### config.mk
export PLATFORM = ihp-sg13g2
export DESIGN_NAME = dut_next_arbiter
export DESIGN_NICKNAME = d
export VERILOG_FILES = /design/src/rtl/dut_arb_pkg.sv /design/src/rtl/rr_arbiter.sv /design/src/rtl/dut_next_arbiter.sv
export SDC_FILE = /design/constraint.sdc
export NUM_CORES = 1
export LEC_CHECK = 0
export BUFFER_PORTS_ARGS = -buffer_cell sg13g2_buf_2
export CAP_MARGIN = 20
export CORE_ASPECT_RATIO = 0.6
export CORE_MARGIN = 30
export CORE_UTILIZATION = 46
export CTS_CLUSTER_SIZE = 7
export DETAILED_ROUTE_END_ITERATION = 10
export PLACE_DENSITY_LB_ADDON = 0.2
export SYNTH_ARGS = -nofsm -noshare
export SYNTH_HDL_FRONTEND = slang
export SYNTH_SLANG_ARGS = --single-unit
### constraint.sdc
create_clock -name CLK -period 1.8 [get_ports CLK]
set_input_delay 0.36 -clock CLK [delete_from_list [all_inputs] [get_ports CLK]]
set_output_delay 0.36 -clock CLK [all_outputs]
set_load 0.01 [all_outputs]
### src/rtl/dut_arb_pkg.sv
`default_nettype none
// ============================================================================
// Module   : dut_arb_pkg
// Brief    : Shared FSM state encoding and default sizes for dut_next_arbiter.
// Revision : 1.0 - initial release
// ============================================================================
package dut_arb_pkg;

    localparam int c_NREQ_DEFAULT = 4;
    localparam int c_DW_DEFAULT   = 32;

    typedef enum logic [1:0] {
        ST_START = 2'd0,
        ST_IDLE  = 2'd1,
        ST_ISSUE = 2'd2,
        ST_RESP  = 2'd3
    } arb_state_t;

endpackage
`default_nettype wire

### src/rtl/rr_arbiter.sv
`default_nettype none
// ============================================================================
// Module   : rr_arbiter
// Brief    : Round-robin one-hot grant; search starts after the last accepted index.
// Revision : 1.0 - initial release
// ============================================================================
module rr_arbiter #(
    parameter int NREQ = 4,
    localparam int IW  = $clog2(NREQ)
) (
    input  logic            clk,
    input  logic            rst,
    input  logic [NREQ-1:0] i_req,
    input  logic            i_accept,
    output logic [NREQ-1:0] o_grant,
    output logic [IW-1:0]   o_grant_idx,
    output logic            o_any
);

    logic [IW-1:0] r_last;
    logic [IW-1:0] w_pos;

    always_comb begin
        o_grant     = '0;
        o_grant_idx = '0;
        o_any       = 1'b0;
        w_pos       = '0;
        for (int i = 0; i < NREQ; i++) begin
            w_pos = IW'((int'(r_last) + 1 + i) % NREQ);
            if (!o_any && i_req[w_pos]) begin
                o_any          = 1'b1;
                o_grant_idx    = w_pos;
                o_grant[w_pos] = 1'b1;
            end
        end
    end

    // Reset value makes requester 0 the first one searched.
    always_ff @(posedge clk) begin
        if (rst) begin
            r_last <= IW'(NREQ - 1);
        end else if (i_accept && o_any) begin
            r_last <= o_grant_idx;
        end
    end

endmodule
`default_nettype wire

### src/rtl/dut_next_arbiter.sv
`default_nettype none
// ============================================================================
// Module   : dut_next_arbiter
// Brief    : Shares one dut start/next interface among NREQ requesters.
// Revision : 1.0 - initial release
// ============================================================================
module dut_next_arbiter
    import dut_arb_pkg::*;
#(
    parameter int NREQ = c_NREQ_DEFAULT,
    parameter int DW   = c_DW_DEFAULT
) (
    input  logic             CLK,
    input  logic             RST,
    input  logic             restart,
    input  logic [NREQ-1:0]  req_valid,
    input  logic [NREQ*DW-1:0] req_k,
    output logic [NREQ-1:0]  req_ready,
    output logic [NREQ-1:0]  rsp_valid,
    output logic [DW-1:0]    rsp_data,
    output logic             busy,
    output logic             dut_EN_start,
    input  logic             dut_RDY_start,
    output logic [DW-1:0]    dut_next_k,
    output logic             dut_EN_next,
    input  logic [DW-1:0]    dut_next,
    input  logic             dut_RDY_next
);

    localparam int c_IW = $clog2(NREQ);

    arb_state_t      r_state;
    arb_state_t      w_state_nxt;
    logic [c_IW-1:0] r_idx;
    logic [DW-1:0]   r_k;
    logic [DW-1:0]   r_rsp_data;

    logic [NREQ-1:0] w_grant;
    logic [c_IW-1:0] w_grant_idx;
    logic            w_any;
    logic            w_accept;
    logic            w_en_start;
    logic            w_en_next;

    rr_arbiter #(
        .NREQ (NREQ)
    ) u_rr (
        .clk         (CLK),
        .rst         (RST),
        .i_req       (req_valid),
        .i_accept    (w_accept),
        .o_grant     (w_grant),
        .o_grant_idx (w_grant_idx),
        .o_any       (w_any)
    );

    always_ff @(posedge CLK) begin
        if (RST) begin
            r_state    <= ST_START;
            r_idx      <= '0;
            r_k        <= '0;
            r_rsp_data <= '0;
        end else begin
            r_state <= w_state_nxt;
            if (w_accept) begin
                r_idx <= w_grant_idx;
                r_k   <= req_k[int'(w_grant_idx)*DW +: DW];
            end
            if (w_en_next) begin
                r_rsp_data <= dut_next;
            end
        end
    end

    // Restart wins over pending requests while idle.
    always_comb begin
        w_state_nxt = r_state;
        w_en_start  = 1'b0;
        w_en_next   = 1'b0;
        w_accept    = 1'b0;
        case (r_state)
            ST_START: begin
                if (dut_RDY_start) begin
                    w_en_start  = 1'b1;
                    w_state_nxt = ST_IDLE;
                end
            end
            ST_IDLE: begin
                if (restart) begin
                    w_state_nxt = ST_START;
                end else if (w_any) begin
                    w_accept    = !RST;
                    w_state_nxt = ST_ISSUE;
                end
            end
            ST_ISSUE: begin
                if (dut_RDY_next) begin
                    w_en_next   = 1'b1;
                    w_state_nxt = ST_RESP;
                end
            end
            ST_RESP: begin
                w_state_nxt = ST_IDLE;
            end
            default: begin
                w_state_nxt = ST_START;
            end
        endcase
    end

    // Outputs are forced quiet while reset is held, independent of register state.
    assign req_ready    = w_accept ? w_grant : '0;
    assign rsp_valid    = (r_state == ST_RESP && !RST) ? (NREQ'(1) << r_idx) : '0;
    assign rsp_data     = RST ? '0 : r_rsp_data;
    assign busy         = RST || (r_state != ST_IDLE);
    assign dut_EN_start = w_en_start && !RST;
    assign dut_EN_next  = w_en_next && !RST;
    assign dut_next_k   = RST ? '0 : r_k;

endmodule
`default_nettype wire
### ihp-sg13g2_excerpts/config.mk
# From ihp-sg13g2/config.mk (excerpt)
# A value set with ?= is a default, which the design's own settings replace.
export DONT_USE_CELLS += \
sg13g2_lgcp_1 \
sg13g2_sighold \
sg13g2_slgcp_1 \
sg13g2_dfrbp_2
export IO_PLACER_V ?= Metal2
export IO_PLACER_H ?= Metal3
export MIN_ROUTING_LAYER    ?= Metal2
export MAX_ROUTING_LAYER    ?= Metal5
### ihp-sg13g2_excerpts/tech.lef
# From ihp-sg13g2/lef/sg13g2_tech.lef (excerpt)
LAYER Metal1
  TYPE ROUTING ;
  DIRECTION HORIZONTAL ;
  PITCH 0.42 ;
  WIDTH 0.16 ;
END Metal1
LAYER Metal2
  TYPE ROUTING ;
  DIRECTION VERTICAL ;
  PITCH 0.48 ;
  WIDTH 0.20 ;
END Metal2
LAYER Metal3
  TYPE ROUTING ;
  DIRECTION HORIZONTAL ;
  PITCH 0.42 ;
  WIDTH 0.20 ;
END Metal3
LAYER Metal4
  TYPE ROUTING ;
  DIRECTION VERTICAL ;
  PITCH 0.48 ;
  WIDTH 0.20 ;
END Metal4
LAYER Metal5
  TYPE ROUTING ;
  DIRECTION HORIZONTAL ;
  PITCH 0.42 ;
  WIDTH 0.20 ;
END Metal5
# From ihp-sg13g2/lef/sg13g2_stdcell.lef (excerpt)
SITE CoreSite
  CLASS CORE ;
  SIZE 0.48 BY 3.78 ;
END CoreSite
### ihp-sg13g2_excerpts/setRC.tcl
# From ihp-sg13g2/setRC.tcl (excerpt)
# kohm/um and pF/um, for estimates until the routed wires are extracted.
set_layer_rc -layer Metal2 -resistance 2.53519E-03 -capacitance 1.69121E-04
set_layer_rc -layer Metal3 -resistance 1.54329E-03 -capacitance 1.82832E-04
set_layer_rc -layer Metal4 -resistance 6.31424E-04 -capacitance 1.66454E-04
set_layer_rc -layer Metal5 -resistance 6.84051E-04 -capacitance 8.57431E-05
set_wire_rc -signal -resistance 2.07259E-03 -capacitance 1.73072E-04
set_wire_rc -clock -resistance 2.48603E-03 -capacitance 1.44812E-04
### ihp-sg13g2_excerpts/cells.lib
/* Parts of the Liberty data used for synthesis and timing (excerpt, values as in the source). It
   holds, for a selection of cell families, the type with the most total area after synthesis (run
   1). It also covers part of the worst setup path after layout (run 1). Some of that path's arcs
   have their delay table, in full. Further tables are examples, with their first few index points
   only. Other cells, attributes and tables are omitted. */
/* ihp-sg13g2/lib/sg13g2_stdcell_typ_1p20V_25C.lib */
library (sg13g2_stdcell_typ_1p20V_25C) {
  delay_model : table_lookup;
  capacitive_load_unit (1,pf);
  leakage_power_unit : "1pW";
  time_unit : "1ns";
  voltage_unit : "1V";
  nom_temperature : 25;
  nom_voltage : 1.2;
  operating_conditions (sg13g2_stdcell_typ_1p20V_25C) {
    process : 1;
    temperature : 25;
    voltage : 1.2;
  }
  lu_table_template (TIMING_DELAY_7x7ds1) {
    variable_1 : input_net_transition;
    variable_2 : total_output_net_capacitance;
  }
  power_lut_template (passive_POWER_7x1ds1) {
    variable_1 : input_transition_time;
  }
  cell (sg13g2_a21oi_1) {
    area : 9.072;
    cell_leakage_power : 114.477;
    pin (Y) {
      direction : "output";
      function : "!((A1*A2)+B1)";
      max_capacitance : 0.3;
    }
    pin (A1) {
      direction : "input";
      capacitance : 0.00301392;
    }
    pin (A2) {
      direction : "input";
      capacitance : 0.00304949;
    }
    pin (B1) {
      direction : "input";
      capacitance : 0.00287829;
    }
  }
  cell (sg13g2_buf_2) {
    area : 9.072;
    pin (X) {
      direction : "output";
      function : "A";
      max_capacitance : 0.6;
      timing () {
        related_pin : "A";
        timing_sense : positive_unate;
        timing_type : combinational;
        cell_rise (TIMING_DELAY_7x7ds1) {
          index_1 ("0.0186, 0.0966, 0.174, 0.3294, 0.6408, 1.263, 2.5074");
          index_2 ("0.001, 0.0468, 0.078, 0.1296, 0.216, 0.36, 0.6");
          values ( \
            "0.0560683, 0.126202, 0.169967, 0.241918, 0.362315, 0.562233, 0.895548", \
            "0.0935084, 0.164723, 0.20844, 0.280341, 0.400506, 0.601202, 0.934418", \
            "0.117733, 0.190429, 0.234213, 0.306203, 0.42641, 0.626761, 0.960431", \
            "0.152792, 0.229717, 0.272788, 0.344359, 0.46425, 0.664215, 0.997503", \
            "0.200937, 0.287749, 0.330368, 0.401223, 0.520785, 0.719891, 1.05289", \
            "0.26609, 0.368462, 0.411913, 0.48229, 0.601108, 0.800279, 1.13212", \
            "0.354724, 0.48041, 0.528316, 0.600564, 0.719995, 0.917843, 1.24889" \
          );
        }
      }
    }
    pin (A) {
      direction : "input";
      capacitance : 0.00261926;
    }
  }
  cell (sg13g2_dfrbpq_1) {
    area : 48.9888;
    cell_leakage_power : 510.516;
    pin (Q) {
      direction : "output";
      function : "IQ";
      max_capacitance : 0.3;
      timing () {
        related_pin : "CLK";
        timing_sense : non_unate;
        timing_type : rising_edge;
        cell_fall (TIMING_DELAY_7x7ds1) {
          index_1 ("0.0186, 0.0966, 0.174, 0.3294, 0.6408, 1.263, 2.5074");
          index_2 ("0.001, 0.0234, 0.039, 0.0648, 0.108, 0.18, 0.3");
          values ( \
            "0.154285, 0.209118, 0.243731, 0.300859, 0.396453, 0.555453, 0.820278", \
            "0.191894, 0.246853, 0.281603, 0.338701, 0.434144, 0.593605, 0.857955", \
            "0.217177, 0.272107, 0.306819, 0.363899, 0.459339, 0.618299, 0.883161", \
            "0.253708, 0.308658, 0.343414, 0.400468, 0.495945, 0.654813, 0.919667", \
            "0.304544, 0.359502, 0.394272, 0.451322, 0.546755, 0.705678, 0.97054", \
            "0.373717, 0.428682, 0.463415, 0.520528, 0.615938, 0.774976, 1.03977", \
            "0.460282, 0.51517, 0.549932, 0.607023, 0.702482, 0.861511, 1.12629" \
          );
        }
      }
    }
    pin (CLK) {
      direction : "input";
      capacitance : 0.00276968;
      internal_power () {
        rise_power (passive_POWER_7x1ds1) {
          index_1 ("0.0186, 0.0966, 0.174");
          values ( \
            "0.0110468, 0.0106605, 0.0106869" \
          );
        }
      }
    }
    pin (D) {
      direction : "input";
      capacitance : 0.00141962;
    }
    pin (RESET_B) {
      direction : "input";
      capacitance : 0.00508666;
    }
    ff (IQ,IQN) {
      clear : "RESET_B'";
      clocked_on : "CLK";
      next_state : "D";
    }
  }
  cell (sg13g2_mux2_1) {
    area : 18.144;
    cell_leakage_power : 246.339;
    pin (X) {
      direction : "output";
      function : "(!S*A0)+(S*A1)";
      max_capacitance : 0.3;
    }
    pin (A0) {
      direction : "input";
      capacitance : 0.00278055;
    }
    pin (A1) {
      direction : "input";
      capacitance : 0.00288461;
    }
    pin (S) {
      direction : "input";
      capacitance : 0.00505031;
    }
  }
  cell (sg13g2_nor2_1) {
    area : 7.2576;
    cell_leakage_power : 82.9235;
    pin (Y) {
      direction : "output";
      function : "!(A+B)";
      max_capacitance : 0.3;
    }
    pin (A) {
      direction : "input";
      capacitance : 0.00304068;
    }
    pin (B) {
      direction : "input";
      capacitance : 0.00291906;
    }
  }
  cell (sg13g2_nor3_2) {
    area : 16.3296;
    pin (Y) {
      direction : "output";
      function : "!(A+B+C)";
      max_capacitance : 0.6;
      timing () {
        related_pin : "A";
        timing_sense : negative_unate;
        timing_type : combinational;
        cell_rise (TIMING_DELAY_7x7ds1) {
          index_1 ("0.0186, 0.0966, 0.174, 0.3294, 0.6408, 1.263, 2.5074");
          index_2 ("0.001, 0.0468, 0.078, 0.1296, 0.216, 0.36, 0.6");
          values ( \
            "0.0698204, 0.274513, 0.411829, 0.638429, 1.01783, 1.65016, 2.70379", \
            "0.0948904, 0.301871, 0.439684, 0.66699, 1.04692, 1.67923, 2.73304", \
            "0.109775, 0.323608, 0.461461, 0.688967, 1.06903, 1.70201, 2.75691", \
            "0.128533, 0.362803, 0.502901, 0.731004, 1.11134, 1.74478, 2.79978", \
            "0.149125, 0.428172, 0.57874, 0.814054, 1.19694, 1.83053, 2.88534", \
            "0.168562, 0.527175, 0.698296, 0.957682, 1.35908, 2.00138, 3.05584", \
            "0.199321, 0.666973, 0.881741, 1.18385, 1.63132, 2.31513, 3.39595" \
          );
        }
      }
    }
    pin (A) {
      direction : "input";
      capacitance : 0.00575969;
    }
    pin (B) {
      direction : "input";
      capacitance : 0.0057518;
    }
    pin (C) {
      direction : "input";
      capacitance : 0.00557185;
    }
  }
}
; Word level (Yosys, flattened, before mapping)
; Index checks and enable logic that the tools add are counted.
[op_classes]
n_mux = 44
shift = 2
multipliers = 0
bitwise = 3
addsub = 4
div = 0
order_cmp = 8
n_eq_ne = 7
n_reduce_logical = 18
[ops]
columns = operator, n
row1 = indexed part select 128 x 8 -> 32 bit, 1
row2 = 2-to-1 mux 32 bit, 2
row3 = 2-to-1 mux 4 bit, 6
row4 = 2-to-1 mux 1 bit, 19
row5 = 2-to-1 mux 2 bit, 8
row6 = less-than comparator 2 x 3 -> 1 bit (second input constant), 4
row7 = OR 4 bit, 3
row8 = logical AND 1 bit, 11
row9 = binary-select mux 1 bit (select 2 bit), 4
row10 = demux 1 bit (select 2 bit), 4
row11 = >= comparator 2 x 1 -> 1 bit (second input constant), 4
row12 = one-hot mux 2 bit (4 select lines), 1
row13 = adder 2 x 1 -> 2 bit (second input constant), 2
row14 = adder 2 bit (second input constant), 2
row15 = == test 2 bit (second input constant), 2
row16 = zero test 1 bit, 4
row17 = != test 2 bit (second input constant), 2
row18 = << shifter 1 x 2 -> 4 bit (first input constant), 1
row19 = != test 3 x 2 -> 1 bit (second input constant), 1
row20 = AND reduction 3 bit, 1
row21 = == test 2 x 1 -> 1 bit (second input constant), 1
row22 = zero test 2 bit, 1
row23 = != test 2 x 1 -> 1 bit (second input constant), 1
row24 = logical OR 1 bit, 1
[word_totals]
mem_bits_ro = 0
word_cells = 91
ff_bits = 70
out_inout_bits = 75
memories = 0
ram_bits = 0
latchBits = 0

; Depth between registers and ports, before layout
; Gate-level depths: netlist (run 1).
[depth]
word_depth = 17
ltp_mapped = 10
mapped_depth_nobuf = 6

; Modules after synthesis
; Synthesis (run 1) repeated with hierarchy kept, for this count alone.
[hier_totals]
hier_cells = 404
hier_area_um2 = 7498.8
[by_module_without_submodules]
columns = module, area_per_inst_um2, cells_per_inst, seq_area_each_um2, n_inst
row1 = dut_next_arbiter, 7014.5, 356, 3331.2, 1
row2 = rr_arbiter, 484.3, 48, 98.0, 1

; Least setup slack after synthesis (run 1)
; No wires, ideal clock.
[synth_timing]
path_kind = input to output
from = input port req_valid[1]
to = output port req_ready[2]
arrival_ns = 1.086
path_buffers = 3
path_stages = 7
path_slack_ns = 0.354
cell_sequence = buf_8 > nor4_2 > nor3_2 > nand2b_2 > buf_4 > buf_2 > nor4_1
[synth_via]
elab_chain_len = 16
elab_cells_between_ends = 29
cone_classes = mux (20) / bitwise (3) / reduce/logical (6)
[synth_lines]
columns = element, line_no
row1 = from (decl), dut_next_arbiter.sv:16  ; input logic [NREQ-1:0] req_valid,
row2 = binary-select mux 1 bit (select 2 bit), rr_arbiter.sv:30  ; if (!o_any && i_req[w_pos]) begin
row3 = 2-to-1 mux 1 bit (not written as such), rr_arbiter.sv:30
row4 = 2-to-1 mux 1 bit, rr_arbiter.sv:30
row5 = zero test 1 bit, rr_arbiter.sv:30
row6 = logical AND 1 bit, rr_arbiter.sv:30
row7 = 2-to-1 mux 1 bit, rr_arbiter.sv:30
row8 = zero test 1 bit, rr_arbiter.sv:30
row9 = logical AND 1 bit, rr_arbiter.sv:30
row10 = 2-to-1 mux 1 bit, rr_arbiter.sv:30
row11 = zero test 1 bit, rr_arbiter.sv:30
row12 = logical AND 1 bit, rr_arbiter.sv:30
row13 = 2-to-1 mux 1 bit, rr_arbiter.sv:30
row14 = 2-to-1 mux 1 bit, dut_next_arbiter.sv:91  ; end else if (w_any) begin
row15 = 2-to-1 mux 1 bit, dut_next_arbiter.sv:89  ; if (restart) begin
row16 = 2-to-1 mux 1 bit, dut_next_arbiter.sv:81  ; case (r_state)
row17 = 2-to-1 mux 4 bit (*), dut_next_arbiter.sv:112  ; assign req_ready = w_accept ? w_grant : '0;
row18 = to (decl), dut_next_arbiter.sv:18  ; output logic [NREQ-1:0] req_ready,
; Every way passes the cells marked *; elsewhere a longest branch is shown, timed or not. The select of a mux whose other input is x is not followed.

; Final worst setup path (run 1)
[layout_timing]
from = register r_state[1]
to = output port req_ready[2]
[layout_via]
elab_chain_len = 3
[layout_lines]
columns = element, line_no
row1 = from (decl), dut_next_arbiter.sv:32  ; arb_state_t r_state;
row2 = from (signal assigned), dut_next_arbiter.sv:64  ; r_state <= w_state_nxt;
row3 = == test 2 x 1 -> 1 bit, dut_next_arbiter.sv:81
row4 = 2-to-1 mux 1 bit, dut_next_arbiter.sv:81
row5 = 2-to-1 mux 4 bit, dut_next_arbiter.sv:112
; No other way between the ends.

; Use of the excerpt's cells after synthesis (run 1)
[synth_cells_by_type]
columns = cell_type, n, area_um2
row1 = dfrbpq_1, 70, 3429.2
row2 = mux2_1, 65, 1179.4
row3 = nor2_1, 68, 493.5
row4 = a21oi_1, 41, 372.0
row5 = buf_2, 6, 54.4
row6 = nor3_2, 1, 16.3
row7 = types not in the excerpt (26), 270, 2541.4
row8 = all cells, 521, 8086.2

; Slew, load and delay along the final worst setup path (run 1)
; With extracted wires. A load is pins plus wire; the timer also models wire resistance, so a delay can differ from the table's value at that load.
[layout_launch]
path_kind = register to output
launch_clk_at_ns = 0.2904
[layout_path_arcs]
columns = cell_type, pins, edge_in_out, wire_delay_in_ns, input_slew_ns, output_load_pF, cell_delay_ns
row1 = dfrbpq_1, CLK to Q, rise to fall, 0.0000, 0.0270, 0.0308, 0.2293
row2 = nand2b_2, A_N to Y, fall to fall, 0.0004, 0.0998, 0.0166, 0.1590
row3 = nor3_2, A to Y, fall to rise, 0.0001, 0.0725, 0.0215, 0.1794
row4 = nand2b_2, B to Y, rise to fall, 0.0003, 0.1662, 0.0286, 0.1452
row5 = nor4_2, B to Y, fall to rise, 0.0005, 0.1198, 0.0053, 0.1629
row6 = buf_2, A to X, rise to rise, 0.0001, 0.1104, 0.0153, 0.1200
[layout_capture]
arrival_ns = 1.2880
required_time_ns = 1.4400
path_slack_ns = 0.1520

==> metrics.md, run 1 <==
| Metric | Value |
|---|---|
| Vias/cell | `between 5 and 6` |
| Final setup viols | `0` |
| CP max-delay cell | `dfrbpq_1` |
| Worst Setup EP | `req_ready[2]` |
| CP arrival | `1290 ps` |
| Boundary Pins | `244` |
| Fill cells | `roughly 930` |
| Number of cell rows | `27` |
| Final Slew Violations | `0` |
| Die width | `between 200 and 250 um` |
| CP max stage delay | `~230 ps` |
| Total Wirelength | `24,400 um` |
| Slew headroom | `0.902` |
| Mapped Area | `~0.0081 mm2` |
| R2R setup slack | `340 ps` |
| # H-tree levels | `4` |
| Final nets | `about 1,000` |
| Switching fraction of total power | `0.175` |
| Synth cell types | `32` |
| CTS Buffer Depth | `2` |
| Crit Path Max Fanout | `8` |
| Total power | `~4.7 mW` |
| Critical R2R Launch | `u_rr.r_last[1]` |
| Global-route wire length before repair | `35,100 um` |
| Worst Reg2Reg Path Length in Cells | `9` |
| Final hold violations | `0` |
| CP Launch Type | `register` |
| Clock latency on the worst-skew pair | `about 290 ps` |
| Fmax | `slightly above 600 MHz` |
| Top cells by area, synth | `dfrbpq_1 (42%), mux2_1 (15%), nor2_1 (6.1%)` |
| Metal4 routed wirelength | `between 400 and 500 um` |
| CP Cell Sequence | `nand2b_2, nor3_2, nand2b_2, nor4_2, buf_2` |
| Post-cts hold buffer count | `0` |
| Post-route insts no fill | `a little under 900` |
| Clock buffer count from CTS | `17` |
| Clock share of power | `0.402` |
| Peak VDD IR | `a little over 5 mV` |
| Register area share after synthesis | `0.424` |
| Largest net degree at the start of global routing | `17` |
| Worst Slack Setup Final | `~150 ps` |
| CP dominant cell by count | `nand2b_2` |
| Final min period | `between 1500 and 2000 ps` |
| Total inserted antenna cells | `0` |
| Leak Pwr | `between 400 and 500 nW` |
| PD cells | `between 400 and 500 mW/mm2` |
| Ys Warns | `1` |
| Dominant cell type by area after synthesis | `dfrbpq_1` |
| Failing checks | `fanout limit` |
| TritonCTS clock tree | `built` |
| Final period util | `0.916` |
| Setup crit start | `r_state[1]` |
| Register area | `approximately 0.0034 mm2` |
| Clk_skew | `3.77 ps` |
| Combinational share of power | `0.125` |
| Global-route usage over all layers | `0.0841` |
| CP Depth | `5` |
| GR Overflow Total | `0` |
| CP Class | `reg2out` |
| R2r endpoint | `r_k[2]` |
| Synth Flop Type | `dfrbpq_1` |
| Initial cell density of the core | `0.464` |
| Core footprint | `0.0174 mm2` |
| Top Layer Used | `Metal5` |
| Slew @ Worst Pin | `about 250 ps` |
| Reg clk slew, reported paths | `30 ps` |
| Total clock sinks | `70` |
| Status | `complete, but fails checks` |
| Initial DRT Pass Iterations | `4` |
| # DRC | `0` |
| CP Capture Type | `primary output` |
| DIE AREA | `approximately 0.038 mm2` |
| DRT antenna net count | `0` |
| Clock root buffer | `buf_8` |
| GP Congestion | `around 0.63` |
| DP Worst Slack | `~120 ps` |
| WP data required | `approximately 1400 ps` |
| Dpl cells | `842` |
| Most frequent cell after synthesis | `dfrbpq_1` |
| Footprint of the multi-input gates | `0.00380 mm2` |
| RSZ-0062 raised after global routing | `false` |
| Metal3 WL post-DR | `about 11,000 um` |
| Chip Height | `163 um` |
| Area growth, synth to finish | `42.1%` |
| Switching power | `0.825 mW` |
| # Max-Cap Violations | `0` |
| Hold Crit Class | `in2reg` |
| Port Buffer Count | `~240` |
| Top cell type's share of synthesized area | `0.424` |
| Commonest cells post-synth | `dfrbpq_1 (70), nor2_1 (68), mux2_1 (65)` |
| DRT iter0 DRCs | `between 200 and 250` |
| #FFs+latches synth | `70` |
| Vias | `4,501` |
| Tapcell Cnt | `0` |
| Antenna violations before repair | `0` |
| Routed length per instance | `approximately 28 um` |
| Synthesized area per cell | `roughly 16 um2` |
| Share of layout cells above drive strength 1 | `0.323` |
| Routed length on Metal2 | `13,100 um` |
| Flop pwr share | `0.473` |
| Vias in the first global route | `between 4,000 and 5,000` |
| Post-Route Setup TNS | `0 ps` |
| Max-fanout violation count | `1` |
| Detailed placement HPWL | `21,000 um` |
| Post-Syn Instances | `around 520` |
| Family with the most delay on the worst path | `simple AND/OR/NAND/NOR gates` |
| Power Internal | `a little under 4 mW` |
| Crit path buffers/inverters | `1` |
## placed cells by master, fill, tap and decap left out, drive strengths merged, types with 2 or more instances in the layout
cell type	netlist	routed
a21oi	41	41
a221oi	10	10
a22oi	16	16
and2	10	10
buf	44	316
dfrbpq	70	70
inv	50	60
mux2	65	65
nand2	38	38
nand2b	38	38
nor2	71	71
nor2b	34	34
nor3	7	7
nor4	12	12
o21ai	7	7
or2	2	2
tiehi	1	70
## state kept, by name, indices dropped and copies added (netlist names)
register     count
r_idx            2
r_k             32
r_state          2
r_rsp_data      32
u_rr.r_last      2
## power groups by stage
stage / Clock (mW) / Combinational [mW] / Sequential, mW
2_1_floorplan: 0 / 0.381 / 2.24
3_3_place_gp: 0 / 0.567 / 2.25
3_5_place_dp: 0 / 0.581 / 2.25
4_1_cts: 1.92 / 0.585 / 2.23
5_1_grt: 1.98 / 0.639 / 2.23
6_report: 1.89 / 0.587 / 2.23
## cell type report
type	count	share of cell area
tie cells	70	0.0442
clock inverters	10	0.00474
multi-input cells	356	0.330
flip-flops and latches	70	0.298
inverters	50	0.0238
clock buffers	17	0.0652
repair buffers	299	0.233
## timing repair
item	CTS	global route
resized for setup	0	1
setup buffers	0	3
setup endpoints to repair	0	1
## worst min-delay path by stage
stage                         startpoint              to  slack (ps)  depth (start not counted)
after floorplan            r_rsp_data[0]   r_rsp_data[0]         280                          2
after global placement    r_rsp_data[23]  r_rsp_data[23]         290                          2
after detailed placement  r_rsp_data[19]  r_rsp_data[19]         290                          2
after CTS                    dut_next[4]   r_rsp_data[4]         220                          3
after global routing        dut_next[23]  r_rsp_data[23]         220                          3
final                       dut_next[21]  r_rsp_data[21]         240                          3
## per-stage QoR
step / hold WS (ps) / area, um2 / util
after global routing: 223 / 11500 / 0.659
after floorplan: 277 / 8590 / -
final: 244 / 11500 / 0.659
after global placement: 287 / 10700 / 0.611
after detailed placement: 294 / 10700 / 0.611
after CTS: 222 / 11500 / 0.657
## layer usage
metal   vias up  GRT usage
Metal3       76      0.138
Metal2     2036      0.207
Metal5        -          0
Metal4        4          0
Metal1     2385          -
## logic make-up (layout without fill, tap and decap cells)
group	after synthesis	after routing	share of synthesized area
AND/OR/NAND/NOR	216	216	0.227
buffers and inverters	94	376	0.107
AO/OA/AOI/OAI	75	75	0.0948
multiplexers	65	65	0.146
flip-flops	70	70	0.424
other	1	70	0.000898
## worst register-to-register path, stage delays in order, from the launching register on
cell	delay, ps
dfrbpq_1	250
mux2_1	190
a22oi_1	90
o21ai_1	90
buf_8	110
buf_2	120
buf_1	120
mux2_1	150
nor2_1	40
nor4_1	150
Power figures use the tool's default switching activity.
==> run 2: changes to the inputs <==
--- a/config.mk
+++ b/config.mk
@@ -5,7 +5,7 @@
 export SDC_FILE = /design/constraint.sdc
 export NUM_CORES = 1
 export LEC_CHECK = 0
-export BUFFER_PORTS_ARGS = -buffer_cell sg13g2_buf_2
+export BUFFER_PORTS_ARGS = -buffer_cell sg13g2_buf_1
 export CAP_MARGIN = 20
 export CORE_ASPECT_RATIO = 0.6
 export CORE_MARGIN = 30
==> run 2 against run 1 <==
  * Design area is 3.3% lower
  * Register-to-register slack worse by 30 ps
  * Fmax is 1.7% higher
  * Sequential share of layout area is 1.0 points higher
  * The flow still finishes with violations (fanout limit)
  * Critical path depth stayed put
  * Setup slack better by 28 ps
  * Flip-flop and latch count stayed put
  * Non-clock buffer count is 1 lower
  * Clock skew is 3.3 ps higher
  * Highest routed layer is now Metal4
  * Critical path type unchanged
  * Power is 0.80% lower
  * Combinational power is 7.2% lower
  * First-iteration DRC count is 1.8% higher
  * Largest power group unchanged
==> metrics.md, run 2 (synthesis gave the netlist of run 1 again) <==
| Metric | Value |
|---|---|
| TritonCTS clock tree | `built` |
| Number of cell rows | `27` |
| CP Capture Type | `primary output` |
| Die width | `231 um` |
| Clock latency on the worst-skew pair | `between 200 and 300 ps` |
| CP arrival | `approximately 1300 ps` |
| Initial cell density of the core | `0.464` |
| DIE AREA | `between 0.03 and 0.04 mm2` |
| Fill cells | `932` |
| Vias in the first global route | `roughly 5,000` |
| Failing checks | `fanout limit` |
| Power Internal | `approximately 3.8 mW` |
| Post-cts hold buffer count | `0` |
| Global-route usage over all layers | `0.0846` |
| Final setup viols | `0` |
| Tapcell Cnt | `0` |
| # DRC | `0` |
| Port Buffer Count | `~240` |
| Core footprint | `between 0.015 and 0.02 mm2` |
| Post-CTS sizing | `0` |
| GP Congestion | `~0.63` |
| CP Class | `reg2out` |
| Final Instance Area | `about 0.011 mm2` |
| CP Launch Type | `register` |
| Final hold violations | `0` |
| CTS Buffer Depth | `2` |
| Share of layout cells above drive strength 1 | `0.0482` |
| Largest net degree at the start of global routing | `17` |
| Detailed placement HPWL | `~21,000 um` |
| GR Overflow Total | `0` |
| DRT iter0 DRCs | `222` |
| # Max-Cap Violations | `0` |
| Switching fraction of total power | `0.178` |
| Final min period | `approximately 1600 ps` |
| Fmax | `~600 MHz` |
| Chip Height | `approximately 160 um` |
| Final period util | `0.900` |
| Switching power | `a little over 0.8 mW` |
| Commonest non-fill, non-tap cell in the layout | `buf_1` |
| Fin Hold WS | `approximately 240 ps` |
| Reg clk slew, reported paths | `30 ps` |
| Slew headroom | `0.900` |
| Most frequent cells in the layout | `buf_1 (282), dfrbpq_1 (70), tiehi (70), nor2_1 (68), mux2_1 (65)` |
| Total inserted antenna cells | `0` |
| Vias/cell | `5.11` |
| # Post-CTS Setup Buffers | `0` |
| Flop pwr share | `0.477` |
| PD cells | `421 mW/mm2` |
| Boundary Pins | `244` |
| Final Slew Violations | `0` |
| Top Registers | `r_k (32), r_rsp_data (32)` |
| Slew @ Worst Pin | `~250 ps` |
| Initial DRT Pass Iterations | `4` |
| Leak Pwr | `around 460 nW` |
| WP data required | `between 1000 and 1500 ps` |
| Vias | `roughly 4,400` |
| Final nets | `between 1,000 and 1,500` |
| Routed length per instance | `approximately 28 um` |
| Worst Slack Setup Final | `180 ps` |
| Clock root buffer | `buf_8` |
| Total clock sinks | `70` |
| DRT antenna net count | `0` |
| # H-tree levels | `4` |
| Status | `complete, but fails checks` |
| Clock share of power | `0.406` |
| Fin util | `0.637` |
| Combinational share of power | `0.117` |
| Area after DPL | `0.0103 mm2` |
| Max-fanout violation count | `1` |
| Post-Route Setup TNS | `0 ps` |
| RSZ-0062 raised after global routing | `false` |
| Crit Path Max Fanout | `8` |
| Area growth, synth to finish | `37.4%` |
| Peak VDD IR | `~4.8 mV` |
| Antenna violations before repair | `0` |
| DP Worst Slack | `about 35 ps` |
| Total Wirelength | `24,000 um` |
| Global-route wire length before repair | `35,800 um` |
| Hold Crit Class | `in2reg` |
| Clk_skew | `slightly above 7 ps` |
| Clock buffer count from CTS | `17` |
-- run 2: final timing paths --
check,startpoint,depth (start not counted),slack (ps),endpoint
max,r_state[1],5,180,req_ready[2]
min,dut_next[6],3,240,r_rsp_data[6]
max reg2reg,u_rr.r_last[1],8,310,r_k[26]
min reg2reg,r_rsp_data[17],2,300,r_rsp_data[17]
-- run 2: per-stage QoR --
stage / instances / power [mW]
after floorplan: 590 / 2.62
after global placement: 843 / 2.78
after detailed placement: 844 / 2.79
after CTS: 871 / 4.71
after global routing: 871 / 4.83
final: 871 / 4.67
-- run 2: worst max-delay path: stages (launching register included) --
cell,delay (ps)
dfrbpq_1,240
nand2b_2,170
nor3_2,130
nand2b_2,130
nor4_1,170
buf_1,130
-- run 2: metal layers --
| layer | wire [um] | GRT usage | up-vias | share of wire |
|---|---|---|---|---|
| Metal1 | - | - | 2383 | - |
| Metal2 | 12800 | 0.206 | 1995 | 0.53 |
| Metal3 | 10900 | 0.140 | 69 | 0.45 |
| Metal4 | 409 | 0 | 0 | 0.017 |
| Metal5 | 0 | 0 | - | 0 |
-- run 2: power groups by stage --
stage	registers (mW)	logic, mW	clock network (mW)
final	2.23	0.545	1.90
after global routing	2.24	0.600	2.00
after CTS	2.23	0.545	1.93
after detailed placement	2.25	0.541	0
after global placement	2.25	0.528	0
after floorplan	2.24	0.381	0
-- run 2: cell type report --
cell class / count / area (um2) / area share
Multi-Input combinational cell: 356 / 3780 / 0.341
Tie cell: 70 / 508 / 0.0457
Timing Repair Buffer: 298 / 2320 / 0.208
Clock inverter: 10 / 54.4 / 0.00490
Sequential cell: 70 / 3430 / 0.309
Inverter: 50 / 274 / 0.0246
Clock buffer: 17 / 749 / 0.0674
==> run 3: changes to the inputs <==
--- a/config.mk
+++ b/config.mk
@@ -12,6 +12,7 @@
 export CORE_UTILIZATION = 46
 export CTS_CLUSTER_SIZE = 7
 export DETAILED_ROUTE_END_ITERATION = 10
+export GPL_TIMING_DRIVEN = 0
 export PLACE_DENSITY_LB_ADDON = 0.2
 export SYNTH_ARGS = -nofsm -noshare
 export SYNTH_HDL_FRONTEND = slang
==> run 3 against run 2 <==
  * Highest routed layer unchanged
  * First-iteration DRC count is 9.9% higher
  * Non-clock buffer count up 35
  * Largest power group unchanged
  * Utilization increased by 3.1 points
  * The flow still finishes with violations (fanout limit)
  * Register-to-register slack worse by 180 ps
==> metrics.md, run 3 (synthesis gave the netlist of run 1 again) <==
| Metric | Value |
|---|---|
| Initial DRT Pass Iterations | `4` |
| Vias in the first global route | `approximately 5,000` |
| Top Registers | `r_k (32), r_rsp_data (32)` |
| GP Congestion | `0.625` |
| Fin util | `0.668` |
| GR Overflow Total | `0` |
| Flop pwr share | `0.469` |
| Detailed placement HPWL | `about 22,000 um` |
| Footprint of the multi-input gates | `roughly 0.0038 mm2` |
| Slew headroom | `0.896` |
| Total power | `4.74 mW` |
| Total Wirelength | `approximately 26,000 um` |
| Core footprint | `about 0.017 mm2` |
| WP data required | `~1400 ps` |
| Largest net degree at the start of global routing | `17` |
| Commonest non-fill, non-tap cell in the layout | `buf_1` |
| Failing checks | `fanout limit` |
| Reg clk slew, reported paths | `30 ps` |
| Worst Slack Setup Final | `between 80 and 90 ps` |
| Clock share of power | `0.400` |
| Vias/cell | `5.09` |
| Total clock sinks | `70` |
| Crit Path Max Fanout | `8` |
| Initial cell density of the core | `0.464` |
| Final nets | `1,067` |
| Antenna violations before repair | `0` |
| Port Buffer Count | `~240` |
| Boundary Pins | `244` |
| Most frequent cells in the layout | `buf_1 (284), tiehi (70), dfrbpq_1 (69), nor2_1 (68), mux2_1 (65)` |
| DIE AREA | `0.0376 mm2` |
| DRT iter0 DRCs | `~240` |
| Number of cell rows | `27` |
| Fill cells | `898` |
| Fmax | `a little under 600 MHz` |
| Dpl cells | `between 800 and 900` |
| Hold Crit Class | `in2reg` |
| CP arrival | `about 1400 ps` |
| CP Cell Sequence | `buf_8, nand2b_2, nor3_2, nand2b_2, buf_8, buf_8, buf_8, nor4_2, buf_2` |
| # DRC | `0` |
| DP Worst Slack | `-370 ps` |
| CP Capture Type | `primary output` |
| Max-fanout violation count | `1` |
| Leak Pwr | `approximately 430 nW` |
| Crit path buffers/inverters | `5` |
| Final Slew Violations | `0` |
| Global-route usage over all layers | `0.0891` |
| CP max-delay cell | `dfrbpq_2` |
| Die width | `between 200 and 250 um` |
| Chip Height | `about 160 um` |
| Hold Path Stages | `3` |
| Global-route wire length before repair | `between 30,000 and 40,000 um` |
| CP Launch Type | `register` |
| Clock root buffer | `buf_8` |
| Post-route insts no fill | `approximately 910` |
| CP dominant cell by count | `buf_8` |
| Status | `complete, but fails checks` |
| Clk_skew | `just over 3 ps` |
| PD cells | `just over 400 mW/mm2` |
| Slew @ Worst Pin | `~260 ps` |
| Final setup viols | `0` |
| Clock latency on the worst-skew pair | `between 200 and 300 ps` |
| Tapcell Cnt | `0` |
| Share of layout cells above drive strength 1 | `0.0872` |
| Peak VDD IR | `5.20 mV` |
| Clock buffer count from CTS | `17` |
| Register area | `around 0.0034 mm2` |
| Area growth, synth to finish | `44.1%` |
| # Max-Cap Violations | `0` |
| Routed length per instance | `between 20 and 30 um` |
| Combinational share of power | `0.131` |
| DRT antenna net count | `0` |
| Final period util | `0.953` |
| Final hold violations | `0` |
| Worst Reg2Reg Path Length in Cells | `13` |
| Switching power | `between 0.8 and 0.9 mW` |
| Final min period | `1720 ps` |
| Total inserted antenna cells | `0` |
| Family with the most delay on the worst path | `buffers and inverters` |
| Fin Hold WS | `241 ps` |
| CP max stage delay | `180 ps` |
| TritonCTS clock tree | `built` |
| Power Internal | `between 3 and 4 mW` |
| Switching fraction of total power | `0.179` |
| CP Class | `reg2out` |
| CP Depth | `9` |
| Vias | `around 4,600` |
| # H-tree levels | `4` |
| CTS Buffer Depth | `2` |
run 3: path summary, 6_finish.rpt:
check            startpoint            end  slack [ps]
max reg2reg  u_rr.r_last[1]        r_k[30]         130
min reg2reg   r_rsp_data[4]  r_rsp_data[4]         300
min             dut_next[4]  r_rsp_data[4]         240
max              r_state[1]   req_ready[2]          80
run 3: repair_timing:
item / 4_1_cts / 5_1_grt
endpoints found under the setup margin: 38 / 42
hold buffers: 0 / 0
setup buffers: 13 / 10
pin swaps: 1 / 4
resized for setup: 28 / 17
run 3: cell type report:
type / count / area share
Multi-Input combinational cell: 356 / 0.327
Sequential cell: 70 / 0.294
Timing Repair Buffer: 291 / 0.192
Clock buffer: 17 / 0.0643
Buffer: 42 / 0.0507
Tie cell: 70 / 0.0436
Inverter: 50 / 0.0237
Clock inverter: 10 / 0.00467
run 3: worst reg2reg max path: stages (launching register included):
cell      delay (ps)
dfrbpq_1         190
buf_8             80
buf_2            110
nand2b_1          90
a21oi_1           70
o21ai_1           90
buf_4            120
buf_8             70
buf_4            130
buf_8            100
buf_8             90
mux2_1           170
a221oi_1         180
inv_1             60
run 3: per-stage QoR:
step                      TNS (ps)  cell area [um2]
after detailed placement     -9550            10600
after global routing        -0.414            11700
after floorplan                  0             8590
after CTS                    -3.98            11600
final                            0            11700
after global placement           0            10300
run 3: metal layers:
layer | up-vias | wire (um) | GRT usage
Metal2 | 2058 | 13100 | 0.208
Metal5 | - | 0 | 0
Metal3 | 100 | 12000 | 0.153
Metal1 | 2458 | - | -
Metal4 | 0 | 436 | 0.00129
run 3: power groups by stage:
| stage | Clock (mW) | Combinational (mW) | Sequential, mW |
|---|---|---|---|
| 2_1_floorplan | 0 | 0.381 | 2.24 |
| 3_3_place_gp | 0 | 0.552 | 2.24 |
| 3_5_place_dp | 0 | 0.588 | 2.24 |
| 4_1_cts | 1.93 | 0.612 | 2.23 |
| 5_1_grt | 1.99 | 0.679 | 2.23 |
| 6_report | 1.90 | 0.622 | 2.23 |
